--- src/rtl/spi_minion_pkg.sv ---
// Shared constants, frame-width helper and FSM state type for the SPI minion front end.
package spi_minion_pkg;

    // Header bit positions counted above the N-bit payload (absolute index = N + *_BIT).
    localparam int unsigned WR_BIT   = 1;
    localparam int unsigned RD_BIT   = 0;
    localparam int unsigned SPC_BIT  = 1;
    localparam int unsigned TVAL_BIT = 0;

    typedef enum logic [1:0] {
        IDLE  = 2'd0,
        SHIFT = 2'd1,
        DONE  = 2'd2
    } state_e;

    function automatic int unsigned frame_w(input int unsigned n);
        return n + 2;
    endfunction

endpackage

--- src/rtl/spi_minion_frontend_pin_sync.sv ---
// Two-flop pad synchronizer with a third flop for edge detection; pulses are registered so
// level, rise and fall all describe the same pad sample.
module spi_pin_sync (
    input  logic clk,
    input  logic pad,
    output logic level,
    output logic rise,
    output logic fall
);

    logic s1_q;
    logic s2_q;
    logic s3_q;
    logic rise_q;
    logic fall_q;

    always_ff @(posedge clk) begin
        s1_q   <= pad;
        s2_q   <= s1_q;
        s3_q   <= s2_q;
        rise_q <= s2_q & ~s3_q;
        fall_q <= ~s2_q & s3_q;
    end

    assign level = s3_q;
    assign rise  = rise_q;
    assign fall  = fall_q;

endmodule

--- src/rtl/spi_minion_frontend.sv ---
// SPI minion front end: turns fixed-length SPI frames into a val/rdy message stream and
// returns a design payload on MISO, with per-frame flow-control header bits.
module spi_minion_frontend
    import spi_minion_pkg::*;
#(
    parameter int unsigned N     = 32,
    parameter int unsigned DEPTH = 2
) (
    input  logic         clk,
    input  logic         reset,
    input  logic         minion_cs,
    input  logic         minion_sclk,
    input  logic         minion_mosi,
    output logic         minion_miso,
    output logic [N-1:0] send_msg,
    output logic         send_val,
    input  logic         send_rdy,
    input  logic [N-1:0] recv_msg,
    input  logic         recv_val,
    output logic         recv_rdy,
    output logic         minion_parity
);

    localparam int unsigned FW = frame_w(N);
    localparam int unsigned CW = $clog2(FW + 2);
    localparam int unsigned PW = (DEPTH > 1) ? $clog2(DEPTH) : 1;
    localparam int unsigned QW = $clog2(DEPTH + 1);

    localparam logic [CW-1:0] CNT_FULL = CW'(FW);
    localparam logic [CW-1:0] CNT_SAT  = CW'(FW + 1);

    logic cs_level, cs_rise, cs_fall;
    logic sclk_level, sclk_rise, sclk_fall;
    logic mosi_level, mosi_rise, mosi_fall;
    logic unused_sync;

    spi_pin_sync u_sync_cs (
        .clk   (clk),
        .pad   (minion_cs),
        .level (cs_level),
        .rise  (cs_rise),
        .fall  (cs_fall)
    );

    spi_pin_sync u_sync_sclk (
        .clk   (clk),
        .pad   (minion_sclk),
        .level (sclk_level),
        .rise  (sclk_rise),
        .fall  (sclk_fall)
    );

    spi_pin_sync u_sync_mosi (
        .clk   (clk),
        .pad   (minion_mosi),
        .level (mosi_level),
        .rise  (mosi_rise),
        .fall  (mosi_fall)
    );

    assign unused_sync = ^{sclk_level, mosi_rise, mosi_fall};

    state_e        state_q;
    logic [CW-1:0] cnt_q;
    logic          miso_q;
    logic          armed_q;
    logic          spc_q;
    logic          tval_q;
    logic          tx_full_q;
    logic          parity_q;
    logic [N-1:0]  tx_data_q;
    logic [FW-2:0] tx_sh_q;
    logic [FW-1:0] rx_q;
    logic [FW-1:0] tx_frame;

    logic [N-1:0]  mem_q [DEPTH];
    logic [PW-1:0] wr_ptr_q;
    logic [PW-1:0] rd_ptr_q;
    logic [QW-1:0] count_q;

    logic space;
    logic start;
    logic shift_in;
    logic shift_out;
    logic frame_ok;
    logic enq;
    logic deq;
    logic tx_load;
    logic tx_clr;

    function automatic logic [PW-1:0] ptr_inc(input logic [PW-1:0] p);
        return (p == PW'(DEPTH - 1)) ? '0 : p + PW'(1);
    endfunction

    assign space     = (count_q < QW'(DEPTH));
    assign send_val  = (count_q != '0);
    assign send_msg  = mem_q[rd_ptr_q];
    assign deq       = send_val & send_rdy;
    assign recv_rdy  = ~tx_full_q & ~reset;
    assign tx_load   = recv_val & recv_rdy;

    // armed_q blocks a frame that was already in flight when reset released.
    assign start     = (state_q == IDLE) && cs_fall && armed_q;
    assign shift_in  = (state_q == SHIFT) && sclk_rise;
    assign shift_out = (state_q == SHIFT) && sclk_fall;
    assign frame_ok  = (state_q == DONE) && (cnt_q == CNT_FULL);
    assign enq       = frame_ok && rx_q[N + WR_BIT] && spc_q;
    assign tx_clr    = frame_ok && rx_q[N + RD_BIT] && tval_q;

    assign minion_miso   = miso_q;
    assign minion_parity = parity_q;

    always_comb begin
        tx_frame                = '0;
        tx_frame[N + SPC_BIT]   = space;
        tx_frame[N + TVAL_BIT]  = tx_full_q;
        if (tx_full_q) begin
            tx_frame[N-1:0] = tx_data_q;
        end
    end

    always_ff @(posedge clk) begin
        if (reset) begin
            state_q   <= IDLE;
            cnt_q     <= '0;
            miso_q    <= 1'b0;
            armed_q   <= 1'b0;
            spc_q     <= 1'b0;
            tval_q    <= 1'b0;
            tx_full_q <= 1'b0;
            parity_q  <= 1'b0;
        end else begin
            if (cs_level) begin
                armed_q <= 1'b1;
            end
            if (tx_clr) begin
                tx_full_q <= 1'b0;
            end else if (tx_load) begin
                tx_full_q <= 1'b1;
            end
            unique case (state_q)
                IDLE: begin
                    if (start) begin
                        spc_q   <= space;
                        tval_q  <= tx_full_q;
                        miso_q  <= tx_frame[FW-1];
                        cnt_q   <= '0;
                        state_q <= SHIFT;
                    end
                end
                SHIFT: begin
                    if (shift_in && (cnt_q != CNT_SAT)) begin
                        cnt_q <= cnt_q + CW'(1);
                    end
                    if (shift_out) begin
                        miso_q <= tx_sh_q[FW-2];
                    end
                    if (cs_rise) begin
                        state_q <= DONE;
                    end
                end
                DONE: begin
                    miso_q  <= 1'b0;
                    state_q <= IDLE;
                    if (enq) begin
                        parity_q <= ^rx_q[N-1:0];
                    end
                end
                default: state_q <= IDLE;
            endcase
        end
    end

    // Receive queue pointers and occupancy.
    always_ff @(posedge clk) begin
        if (reset) begin
            wr_ptr_q <= '0;
            rd_ptr_q <= '0;
            count_q  <= '0;
        end else begin
            if (enq) begin
                wr_ptr_q <= ptr_inc(wr_ptr_q);
            end
            if (deq) begin
                rd_ptr_q <= ptr_inc(rd_ptr_q);
            end
            unique case ({enq, deq})
                2'b10:   count_q <= count_q + QW'(1);
                2'b01:   count_q <= count_q - QW'(1);
                default: count_q <= count_q;
            endcase
        end
    end

    always_ff @(posedge clk) begin
        if (start) begin
            tx_sh_q <= tx_frame[FW-2:0];
        end else if (shift_out) begin
            tx_sh_q <= {tx_sh_q[FW-3:0], 1'b0};
        end
        if (shift_in) begin
            rx_q <= {rx_q[FW-2:0], mosi_level};
        end
        if (tx_load) begin
            tx_data_q <= recv_msg;
        end
        if (enq) begin
            mem_q[wr_ptr_q] <= rx_q[N-1:0];
        end
    end

endmodule
--- config.mk ---
export PLATFORM = ihp-sg13g2
export DESIGN_NAME = spi_minion_frontend
export DESIGN_NICKNAME = d
export VERILOG_FILES = /design/src/rtl/spi_minion_pkg.sv /design/src/rtl/spi_minion_frontend_pin_sync.sv /design/src/rtl/spi_minion_frontend.sv
export SDC_FILE = /design/constraint.sdc
export NUM_CORES = 1
export LEC_CHECK = 0
export ABC_CLOCK_PERIOD_IN_PS = 1300
export BUFFER_PORTS_ARGS = -buffer_cell sg13g2_buf_2
export CAP_MARGIN = 20
export CORE_MARGIN = 22
export CORE_UTILIZATION = 53
export DETAILED_ROUTE_END_ITERATION = 8
export PLACE_DENSITY = 0.86
export SLEW_MARGIN = 20
export SYNTH_ARGS = -nofsm -noshare
export SYNTH_HDL_FRONTEND = slang
export SYNTH_HIERARCHICAL = 1
export SYNTH_SLANG_ARGS = --single-unit
--- constraint.sdc ---
create_clock -name clk -period 1.3 [get_ports clk]
set_input_delay 0.13 -clock clk [delete_from_list [all_inputs] [get_ports clk]]
set_output_delay 0.13 -clock clk [all_outputs]
set_load 0.02 [all_outputs]
# Word level (Yosys, flattened, before mapping)
# Memories as Yosys holds them, arrays and structs flattened. A register that Yosys moved wholly into a read port is not among the register bits.
# Cells that the tools add are included.
dict set report totals {
  mem_count 1
  inputBits 39
  word_cells 99
  mem_bits_rw 64
  ff_bits 130
}
# memory words word_bits rd rd_clocked_by_memory_dff write_ports line
set mem_list {}
lappend mem_list {mem_q 2 32 1 1 1 spi_minion_frontend.sv:76} ;# logic [N-1:0] mem_q [DEPTH];
dict set report classes {
  bitwise 13
  n_addsub 5
  eq_ne 10
  n_reduce_logical 23
  n_mux 19
  order_cmp 1
}
# operator n
set op_table {}
lappend op_table {{2-to-1 mux 33 bit} 2}
lappend op_table {{2-to-1 mux 32 bit} 1}
lappend op_table {{XOR reduction 32 bit} 1}
lappend op_table {{2-to-1 mux 6 bit} 2}
lappend op_table {{case mux 6 bit (2 select lines)} 1}
lappend op_table {{logical AND 1 bit} 10}
lappend op_table {{2-to-1 mux 1 bit} 8}
lappend op_table {{case mux 2 bit (2 select lines)} 2}
lappend op_table {{nonzero test 2 bit} 4}
lappend op_table {{AND 1 bit} 7}
lappend op_table {{adder 6 x 1 -> 6 bit, second input constant} 1}
lappend op_table {{equality test 6 bit, second input constant} 1}
lappend op_table {{!= test 6 bit, second input constant} 1}
lappend op_table {{inverter 1 bit} 6}
lappend op_table {{AND reduction 2 bit} 3}
lappend op_table {{AND reduction 3 bit} 2}
lappend op_table {{equality test 2 x 1 -> 1 bit, second input constant} 2}
lappend op_table {{equality test 2 bit, second input constant} 2}
lappend op_table {{2-to-1 mux 2 bit} 2}
lappend op_table {{!= test 2 x 1 -> 1 bit, second input constant} 2}
lappend op_table {{!= test 2 bit, second input constant} 2}
lappend op_table {{case mux 1 bit (3 select lines)} 1}
lappend op_table {{nonzero test 3 bit} 1}
lappend op_table {{adder 1 bit, second input constant} 2}
lappend op_table {{5 further kinds} 5}

# Depth between registers and ports, before layout
# Gate-level depths: netlist of run 1.
dict set report depth {
  ltp_word 6
  mapped_depth 8
  mapped_depth_nobuf 6
}

# By module
# Netlist of run 1, hierarchy kept.
# module area_per_inst_um2 cells_per_inst instances
set by_module_without_submodules {}
lappend by_module_without_submodules {spi_minion_frontend 14805.5 634 1}
lappend by_module_without_submodules {spi_pin_sync 270.3 8 3}

# Least setup slack after synthesis of run 1
# Ideal clock, no wire load.
dict set report synth_timing {
  kind {register to register}
  from {reg state_q[0]}
  to {mem mem_q[0][15]}
  t_required_ns 1.178
  path_buffers 2
  t_arrival_ns 1.148
  slack_ns 0.030
  setup_ns 0.122
  period_less_slack_ns 1.270
  path_stages_with_launch 8
  path_cell_list {dfrbpq_1 -> buf_16 -> or2_1 -> nor4_2 -> nand3_1 -> nor2_2 -> buf_8 -> mux2_1}
}
dict set report synth_between {
  elab_chain_len 6
}
# element line
set synth_rtl {}
lappend synth_rtl {{start: declaration} spi_minion_frontend.sv:63} ;# state_e state_q;
lappend synth_rtl {{start signal: assignment} spi_minion_frontend.sv:124} ;# state_q <= IDLE;
lappend synth_rtl {{start signal: assignment} spi_minion_frontend.sv:148} ;# state_q <= SHIFT;
lappend synth_rtl {{start signal: assignment} spi_minion_frontend.sv:159} ;# state_q <= DONE;
lappend synth_rtl {{equality test 2 bit} spi_minion_frontend.sv:106} ;# assign frame_ok = (state_q == DONE) && (cnt_q == CNT_FULL);
lappend synth_rtl {{logical AND 1 bit} spi_minion_frontend.sv:106}
lappend synth_rtl {{logical AND 1 bit (2 in series)} spi_minion_frontend.sv:107} ;# assign enq = frame_ok && rx_q[N + WR_BIT] && spc_q;
lappend synth_rtl {{2-to-1 mux 1 bit} spi_minion_frontend.sv:207} ;# if (enq) begin
lappend synth_rtl {{2-to-1 mux 1 bit (not written as such)} spi_minion_frontend.sv:208} ;# mem_q[wr_ptr_q] <= rx_q[N-1:0];
lappend synth_rtl {{end: declaration} spi_minion_frontend.sv:76}
# Every way passes these cells.

# Final worst setup path of run 1
dict set report layout_timing {
  from {reg cnt_q[2]}
  to {mem mem_q[0][31]}
}
dict set report layout_between {
  elab_chain_len 6
}
# element line
set layout_rtl {}
lappend layout_rtl {{start: declaration} spi_minion_frontend.sv:64} ;# logic [CW-1:0] cnt_q;
lappend layout_rtl {{start signal: assignment} spi_minion_frontend.sv:153} ;# cnt_q <= cnt_q + CW'(1);
lappend layout_rtl {{equality test 6 bit} spi_minion_frontend.sv:106}
lappend layout_rtl {{logical AND 1 bit} spi_minion_frontend.sv:106}
lappend layout_rtl {{logical AND 1 bit (2 in series)} spi_minion_frontend.sv:107}
lappend layout_rtl {{2-to-1 mux 1 bit} spi_minion_frontend.sv:207}
lappend layout_rtl {{2-to-1 mux 1 bit (not written as such)} spi_minion_frontend.sv:208}
# Every way passes these cells.

==> results of run 1 <==
metal layers:
layer	vias to the layer above	global-route usage	share of wire	routed length (um)
Metal1	3001	-	-	-
Metal4	0	0.000684	0.015	365
Metal2	2275	0.196	0.59	14200
Metal3	55	0.104	0.40	9570
Metal5	-	0	0	0
state kept, by name, summed over array words and instances, names as in the netlist, 2 cells and up, named ones only:
register,cells
state_q,2
mem_q,64
tx_data_q,32
tx_sh_q,33
rx_q,34
cnt_q,6
count_q,2
through the flow:
| stage | power [mW] | util | std cells | TNS (ns) | hold slack (ns) |
|---|---|---|---|---|---|
| 4_1_cts | 15.3 | 0.687 | 1037 | 0 | 0.192 |
| 3_3_place_gp | 9.74 | 0.611 | 946 | 0 | 0.184 |
| 3_5_place_dp | 9.78 | 0.611 | 946 | -0.301 | 0.186 |
| 6_report | 15.3 | 0.689 | 1040 | 0 | 0.192 |
| 5_1_grt | 15.7 | 0.689 | 1040 | 0 | 0.185 |
| 2_1_floorplan | 9.57 | - | 845 | 0 | 0.162 |
critical path: stages (launching register included):
cell,delay [ns]
dfrbpq_1,0.18
nand2b_2,0.12
nor4_2,0.19
nand3_1,0.16
nor2_2,0.09
buf_8,0.09
buf_4,0.12
mux2_2,0.18
power groups by stage:
stage	Clock, mW	Sequential [mW]	Combinational (mW)
after floorplan	0	9.02	0.543
after global placement	0	9.09	0.653
after detailed placement	0	9.10	0.680
after CTS	5.51	9.04	0.760
after global routing	5.75	9.08	0.886
final	5.45	9.04	0.785
what timing repair did:
| item | CTS | global route |
|---|---|---|
| setup buffers | 1 | 3 |
| pin swaps | 1 | 1 |
| endpoints found under the hold margin | 40 | 0 |
| gates resized for setup | 4 | 9 |
| endpoints found under the setup margin | 35 | 91 |
| hold buffers | 38 | 0 |
layout by cell type (no fill, tap or decap), drive strengths merged:
cell / count
nand2b: 2
a21oi: 73
o21ai: 8
xor2: 8
inv: 7
nand3: 3
dfrbpq: 195
a221oi: 1
dlygate4sd3: 38
and2: 4
and3: 32
nand2: 15
nor2: 47
buf: 195
or2: 4
or3: 1
nor4: 2
and4: 1
tiehi: 195
xnor2: 30
nor2b: 7
nor3: 8
mux2: 164
final timing paths:
path / from / to / slack [ns] / cells after the start
max: cnt_q[2] / mem_q[0][31] / 0.05 / 7
min: u_sync_mosi/s2_q / u_sync_mosi/level / 0.19 / 0
min reg2reg: u_sync_mosi/s2_q / u_sync_mosi/level / 0.19 / 0
max reg2reg: cnt_q[2] / mem_q[0][31] / 0.05 / 7
cell type report:
cell class | count | area, um^2
Tie cell | 195 | 1420
Clock buffer | 49 | 1500
Multi-Input combinational cell | 410 | 5480
Clock inverter | 3 | 16.3
Inverter | 4 | 21.8
Timing Repair Buffer | 184 | 2030
Sequential cell | 195 | 9550
Fill cell | 1208 | 9050
==> flow_summary_export.csv, run 1 <==
group,metric,value,unit
status,status,"complete, but fails checks",
status,violations,"max-fanout violations",
floorplanning,die_h,215,um
floorplanning,start_util,0.533,
pwr,seqPwrFrac,0.592,
cts,clock_latency,0.37,ns
grt,grt_start_max_net_pins,17,
worst_setup_path,crit_path_end_kind,"register",
timing,slew_violations,0,
timing,max_freq,0.803,GHz
floorplanning,io_pins,75,
pwr,power.share.switching,0.155,
placed_design,hpwl,16500,um
pwr,power_density,763,nW/um^2
detailed_routing,drc_errors,0,
worst_setup_path,cp.arrival,1.50,ns
timing,worstMarginPinSlew,0.217,ns
worst_setup_path,worst_ep_required_time,1.55,ns
placed_design,io_buffers,74,
detailed_routing,firstDrtPassIters,4,
pwr,switchingPower,2.36,mW
pwr,peakVddDrop,6.30,mV
cts,clockBufferDepth,3,
job,max-cap-violations,0,
detailed_routing,wl_per_cell,23.2,um
detailed_routing,routed_via_density,5.13,
pwr,leakagePower,731,nW
yosys,synth.avg_cell_area,23.7,um^2
worst_setup_path,crit_path_start_kind,"register",
layout,syn_to_final_growth,29.2,%
floorplanning,rows,45,
detailed_routing,drtIter0Drc,245,
timing,timing.final.ws_setup,0.0541,ns
layout,antennaDiodeCount,0,
floorplanning,die_w,215,um
detailed_routing,wirelength,24100,um
floorplanning,die-area,46200,um^2
timing,post-route-period-util,0.958,
floorplanning,core,29100,um^2
grt,grt_pass1_vias,5849,
pwr,clkPwrFrac,0.357,
timing,setup_violations,0,
pwr,intPower,12.9,mW
grt,gr-total-overflow,0,
pwr,power_frac_comb,0.051,
layout,drive_above_1_share,0.155,
cts,htree_levels,5,
cts,cts_made_buffers,49,
timing,skew,0.00758,ns
grt,grt_pass1_wl,38400,um
detailed_routing,ant_nets,0,
timing,hold_violations,0,
timing,maxSlewHeadroom,0.913,
yosys,syn_inst,654,
placed_design,dpl_cell_area,17800,um^2
cts,clock-sinks,195,
cts,clkTransAtPathRegs,0.03,ns
placed_design,gp_congestion,0.511,
yosys,ys_warn_count,6,
yosys,synthesis.area,15500,um^2
timing,drv_fanout,1,
floorplanning,taps,0,
placed_design,place_ws,-0.0272,ns
grt,grt_usage,0.0723,
hold_path,min_path_type,"register to register",
timing,rsz0062_at_grt,"false",
worst_setup_path,worstSetupPathType,"register to register",
layout,design_area,20000,um^2
cts,cts_tree,"done",
worst_setup_path,crit_path_max_fanout,7,
grt,antenna_found_initial,0,
detailed_routing,vias,5331,
layout,final_nets,1078,
cts,cts_root_buffer,"buf_8",
timing,fin_crit,1.25,ns
Power figures use the tool's default switching activity.
==> run 2: changes to the inputs <==
--- a/config.mk
+++ b/config.mk
@@ -7,3 +7,3 @@
 export LEC_CHECK = 0
-export ABC_CLOCK_PERIOD_IN_PS = 1300
+export ABC_CLOCK_PERIOD_IN_PS = 1200
 export BUFFER_PORTS_ARGS = -buffer_cell sg13g2_buf_2
@@ -11,5 +11,5 @@
 export CORE_MARGIN = 22
-export CORE_UTILIZATION = 53
+export CORE_UTILIZATION = 59
 export DETAILED_ROUTE_END_ITERATION = 8
-export PLACE_DENSITY = 0.86
+export PLACE_DENSITY = 0.9
 export SLEW_MARGIN = 20
==> constraint.sdc (replaced) <==
create_clock -name clk -period 1.2 [get_ports clk]
set_input_delay 0.06 -clock clk [delete_from_list [all_inputs] [get_ports clk]]
set_output_delay 0.06 -clock clk [all_outputs]
set_load 0.02 [all_outputs]
==> run 2 against run 1 <==
Net effect: the flow still finishes with violations (max-fanout violations); total power is 9.2% higher; sequential cell count did not move; register-to-register slack worse by 0.05 ns; largest cell class unchanged; largest power group unchanged; highest routed layer unchanged.
==> flow_summary_export.csv, run 2 (synthesized netlist as in run 1, its figures left out) <==
group,metric,value,unit
status,status,"complete, but fails checks",
status,violations,"max-fanout violations",
worst_setup_path,rrSetupSlack,0.00003,ns
layout,nFillCells,842,
placed_design,io_buffers,74,
timing,post-route-period-util,1.00,
grt,grt_start_max_net_pins,17,
timing,fin_crit,1.20,ns
placed_design,place_ws,-0.0340,ns
timing,skew,0.00443,ns
detailed_routing,wirelength,26700,um
floorplanning,io_pins,75,
grt,grt_usage,0.0848,
pwr,peakVddDrop,10.6,mV
job,max-cap-violations,0,
layout,antennaDiodeCount,0,
worst_setup_path,crit_path_end_kind,"register",
timing,worstMarginPinSlew,0.296,ns
timing,hold_violations,0,
worst_setup_path,worst_ep_required_time,1.45,ns
worst_setup_path,crit_path_start_kind,"register",
placed_design,dp_cells,955,
floorplanning,die_w,206,um
layout,layout_common_cells,"tiehi, dfrbpq_1, mux2_1",
worst_setup_path,worstRegToRegCells,7,
placed_design,hpwl,17300,um
floorplanning,core,25700,um^2
cts,cts_root_buffer,"buf_8",
cts,clkTransAtPathRegs,0.03,ns
cts,cts_made_buffers,49,
cts,htree_levels,5,
timing,max_freq,0.833,GHz
detailed_routing,routed_via_density,5.34,
worst_setup_path,path_cells,"or2_1 -> nor4_2 -> nand3_1 -> nor2_2 -> buf_2 -> buf_8 -> mux2_2",
layout,final_nets,1098,
worst_setup_path,cpMaxStageDelayCell,"dfrbpq_1",
floorplanning,die_h,206,um
worst_setup_path,slowest_delay,0.17,ns
timing,slew_violations,0,
layout,layout.cells.most_common,"tiehi",
worst_setup_path,r2r_start,"cnt_q[0]",
grt,top_usage_layer,"Metal2",
detailed_routing,vias,5666,
grt,grt_pass1_vias,6002,
grt,antenna_found_initial,0,
detailed_routing,ant_nets,0,
placed_design,gp_congestion,0.512,
worst_setup_path,worstSetupPathType,"register to register",
grt,grt_pass1_wl,41100,um
detailed_routing,firstDrtPassIters,4,
worst_setup_path,r2r-end,"mem_q[0][0]",
pwr,leakagePower,519,nW
cts,cts_tree,"done",
detailed_routing,drc_errors,0,
layout,drive_above_1_share,0.182,
worst_setup_path,cp.arrival,1.45,ns
grt,gr-total-overflow,0,
timing,rsz0062_at_grt,"true",
layout,final_cells,1061,
worst_setup_path,crit_path_max_fanout,8,
cts,clock_latency,0.37,ns
layout,regMostFlops,"mem_q",
floorplanning,start_util,0.604,
floorplanning,taps,0,
grt,gr-usage-metal4,0.00293,
hold_path,min_path_type,"input port to register",
detailed_routing,wl_per_cell,25.1,um
timing,maxSlewHeadroom,0.882,
grt,use_metal3,0.114,
worst_setup_path,cp-startpoint,"cnt_q[0]",
timing,timing.final.ws_setup,0.0000256,ns
pwr,power_density,814,nW/um^2
cts,clock-sinks,195,
detailed_routing,drtIter0Drc,294,
floorplanning,rows,42,
cts,clockBufferDepth,3,
placed_design,dpl_cell_area,18000,um^2
layout,fin_util,0.798,
timing,hold-worst-slack,0.150,ns
grt,metal2_usage,0.237,
layout,syn_to_final_growth,32.2,%
timing,setup_violations,0,
floorplanning,die-area,42500,um^2
layout,reg_top3,"mem_q (64), rx_q (34), tx_sh_q (33)",
timing,drv_fanout,1,
layout,largest_register_ffs,64,
worst_setup_path,endpoint,"mem_q[0][0]",
layout,design_area,20500,um^2
[run 2: changes by cell type in the layout (fill, tap and decap cells not counted), moves of 2 or more]
cell	before	now
buf_16	16	18
a21oi_1	73	70
buf_8	40	52
a21oi_2	0	3
buf_2	80	84
dfrbpq_1	195	186
buf_1	47	49
dfrbpq_2	0	9
[run 2: worst min path at each step]
stage | start | end | slack [ns] | cells past startpoint
floorplan | minion_cs | u_sync_cs/s1_q | 0.09 | 0
global placement | minion_mosi | u_sync_mosi/s1_q | 0.15 | 1
detailed placement | minion_mosi | u_sync_mosi/s1_q | 0.15 | 1
CTS | minion_cs | u_sync_cs/s1_q | 0.13 | 2
global route | minion_cs | u_sync_cs/s1_q | 0.12 | 2
finish | minion_cs | u_sync_cs/s1_q | 0.15 | 2
[run 2: through the flow]
step	TNS, ns	power, mW
global route	-2.09	17.1
CTS	-0.131	16.6
floorplan	-1.54	10.4
global placement	0	10.6
finish	0	16.7
detailed placement	-0.423	10.6
[run 2: repair_timing]
item,4_1_cts,5_1_grt
gates resized for setup,11,35
setup buffers,2,14
pin swaps,2,15
endpoints found under the hold margin,38,0
setup endpoints to repair,95,113
hold buffers,38,0
[run 2: area by class of cell]
cell class | instances | area, um^2 | share of cell area
sequential | 195 | 9570 | 0.467
clock buffer | 50 | 1510 | 0.0737
clock inverter | 3 | 16.3 | 0.000797
inverter | 4 | 21.8 | 0.00106
multi-input combinational | 410 | 5510 | 0.269
tie | 195 | 1420 | 0.0690
timing repair buffer | 204 | 2460 | 0.120
[run 2: routing by layer]
layer	wire length, um	share of wire	vias up
Metal5	0	0	-
Metal1	-	-	3047
Metal3	10200	0.38	94
Metal4	709	0.027	0
Metal2	15800	0.59	2525
[run 2: power breakdown]
part           switching (mW)  internal, mW  total (mW)
registers               0.248          9.56        9.81
clock network            1.94          3.97        5.91
logic                   0.470         0.482       0.952
total                    2.66          14.0        16.7
[run 2: critical path: cells and delay by family (launching register included)]
kind,cells,cell delay (ns)
and+or+nand+nor,4,0.53
buffers and inverters,2,0.20
DFF,1,0.17
muxes,1,0.17
==> run 3: changes to the inputs <==
CORE_UTILIZATION = 58   (was 59)
PLACE_DENSITY = 0.89   (was 0.9)
SYNTH_HIERARCHICAL = not set   (was 1)
==> run 3 against run 2 <==
Net effect: largest cell class unchanged; sequential cell count stayed put; the flow finishes with violations (max-fanout violations, negative setup slack); global-route usage is 0.15 points higher; register-to-register slack worse by 0.08 ns; combinational power is 3.0% lower; non-clock buffer count is 1 higher; die area is 1.1% higher; clock skew is 0.0035 ns higher; critical path depth is 1 higher; sequential power hardly changed.
==> flow_summary_export.csv, run 3 <==
group,metric,value,unit
status,status,"complete, but fails checks",
status,violations,"max-fanout violations, negative setup slack",
cts,clockBufferDepth,3,
layout,drive_above_1_share,0.172,
detailed_routing,wl_per_cell,26.1,um
yosys,ys_seq_elements,195,
cts,cts_tree,"done",
floorplanning,die_h,207,um
cts,cts_made_buffers,49,
layout,regMostFlops,"mem_q",
job,max-cap-violations,0,
timing,drv_fanout,1,
layout,final_nets,1096,
yosys,synth_common_cells,"dfrbpq_1, mux2_1, a21oi_1",
pwr,leakagePower,533,nW
detailed_routing,routed_via_density,5.46,
detailed_routing,wl_metal3,10700,um
grt,grt_pass1_wl,42000,um
worst_setup_path,cpMaxStageDelayCell,"nor4_2",
timing,slew_violations,0,
worst_setup_path,worstSetupPathType,"register to register",
timing,setup_violations,64,
worst_setup_path,worst_ep_required_time,1.45,ns
yosys,seq_area_frac_synth,0.619,
worst_setup_path,r2r_start,"cnt_q[2]",
hold_path,hold_path_end,"u_sync_cs.s1_q",
placed_design,gp_congestion,0.508,
worst_setup_path,slowest_delay,0.18,ns
grt,grt_usage,0.0862,
floorplanning,io_pins,75,
grt,grt_pass1_vias,6069,
worst_setup_path,crit_family,"simple AND/OR/NAND/NOR gates",
pwr,total_power,16.7,mW
yosys,synthesis.area,15400,um^2
yosys,ys_types,29,
hold_path,min_path_type,"input port to register",
worst_setup_path,cpMostUsedCell,"buf_8",
layout,layout.cells.most_common,"tiehi",
detailed_routing,ant_nets,0,
worst_setup_path,r2r-end,"mem_q[0][7]",
layout,layout_common_cells,"tiehi, dfrbpq_1, mux2_1",
grt,grt_start_max_net_pins,17,
floorplanning,die_w,207,um
timing,worstMarginPinSlew,0.175,ns
yosys,synthFlopType,"dfrbpq_1",
worst_setup_path,rrSetupSlack,-0.08,ns
timing,fin_crit,1.28,ns
timing,hold_violations,0,
pwr,peakVddDrop,8.11,mV
cts,clkTransAtPathRegs,0.03,ns
detailed_routing,firstDrtPassIters,4,
pwr,power_density,816,nW/um^2
worst_setup_path,cp.arrival,1.53,ns
layout,syn_to_final_growth,32.2,%
floorplanning,core,25800,um^2
floorplanning,start_util,0.598,
placed_design,hpwl,17100,um
worst_setup_path,crit_path_start_kind,"register",
grt,antenna_found_initial,0,
detailed_routing,drtIter0Drc,319,
worst_setup_path,path_cells,"or2_1 -> nor4_2 -> nand3_1 -> buf_2 -> nor2_2 -> buf_8 -> buf_8 -> mux2_1",
detailed_routing,vias,5777,
layout,largest_register_ffs,64,
detailed_routing,wirelength,27600,um
placed_design,place_ws,-0.115,ns
cts,clock-sinks,195,
floorplanning,taps,0,
hold_path,holdPathStages,2,
detailed_routing,wl_metal2,16000,um
worst_setup_path,cp-startpoint,"cnt_q[2]",
yosys,netlist.area_leader.share,0.619,
hold_path,min_from,"minion_cs",
yosys,synth_top_area_cell,"dfrbpq_1",
timing,maxSlewHeadroom,0.930,
yosys,synth.avg_cell_area,23.8,um^2
worst_setup_path,crit_path_end_kind,"register",
layout,reg_top3,"mem_q (64), rx_q (34), tx_sh_q (33)",
worst_setup_path,worstRegToRegCells,8,
cts,clock_latency,0.37,ns
cts,htree_levels,5,
timing,post-route-period-util,1.06,
cts,cts_root_buffer,"buf_8",
detailed_routing,wl_metal4,989,um
layout,antennaDiodeCount,0,
detailed_routing,drc_errors,0,
yosys,ys_warn_count,1,
worst_setup_path,crit_path_max_fanout,8,
yosys,synth_area_leaders,"dfrbpq_1, mux2_1, a21oi_1, xnor2_1, and3_1",
grt,gr-total-overflow,0,
yosys,yosys.cell_count.top_type,"dfrbpq_1",
timing,skew,0.00797,ns
yosys,syn_inst,648,
worst_setup_path,critical_path_buf_inv_count,3,
timing,max_freq,0.783,GHz
floorplanning,die-area,42900,um^2
timing,rsz0062_at_grt,"true",
timing,timing.final.ws_setup,-0.0769,ns
floorplanning,rows,42,
placed_design,io_buffers,74,
[run 3: stage by stage]
step / TNS (ns) / instance area [um^2] / hold slack [ns] / utilization / cells
final: -3.42 / 20400 / 0.150 / 0.790 / 1059
after global routing: -7.82 / 20400 / 0.118 / 0.790 / 1059
after global placement: -1.29 / 17900 / 0.152 / 0.694 / 953
after CTS: -1.53 / 20200 / 0.127 / 0.781 / 1055
after floorplan: -0.0836 / 16900 / 0.0922 / - / 842
after detailed placement: -3.11 / 17900 / 0.152 / 0.694 / 953
[run 3: layout make-up]
class / count / area [um^2]
fillers: 837 / 5420
multi-input cells: 405 / 5470
clock buffers: 50 / 1510
flip-flops and latches: 195 / 9560
tie cells: 195 / 1420
clock inverters: 3 / 16.3
repair buffers: 205 / 2410
inverters: 6 / 38.1
[run 3: worst reg2reg max path: stages, from the launching register on]
cell	delay [ns]
dfrbpq_1	0.17
or2_1	0.12
nor4_2	0.18
nand3_1	0.12
buf_2	0.11
nor2_2	0.08
buf_8	0.11
buf_8	0.09
mux2_1	0.16
[run 3: cell families after synthesis]
kind of cell / after synthesis / synth area share
multiplexers: 164 / 0.193
XOR/XNOR: 38 / 0.0357
flip-flops: 195 / 0.619
buffers and inverters: 47 / 0.0294
AO/OA/AOI/OAI: 79 / 0.0468
AND/OR/NAND/NOR: 124 / 0.0765
other: 1 / 0.000470
[run 3: worst max path at each step]
stage                         to  slack, ns  depth (start not counted)
detailed placement  mem_q[1][23]      -0.12                          8
floorplan            mem_q[0][1]     -0.003                          7
finish               mem_q[0][7]      -0.08                          8
global route        mem_q[1][28]      -0.14                          9
CTS                  mem_q[0][1]      -0.05                          8
global placement    mem_q[1][22]      -0.06                          8
[run 3: timing repair]
item | in CTS | in global routing
resized for setup | 9 | 23
hold endpoints to repair | 39 | 0
endpoints found under the setup margin | 83 | 110
pin swaps | 3 | 5
setup buffers | 11 | 8
hold buffers | 38 | 0
[run 3: per-layer routing]
metal   up-vias  global-route usage  part of all wire
Metal1     3049                   -                 -
Metal3      129               0.121              0.39
Metal5        -                   0                 0
Metal2     2599               0.234              0.58
Metal4        0             0.00354             0.036
[run 3: power breakdown]
part	internal (mW)	switching, mW	total (mW)
Clock	3.97	1.94	5.91
Sequential	9.56	0.263	9.83
Combinational	0.468	0.454	0.923
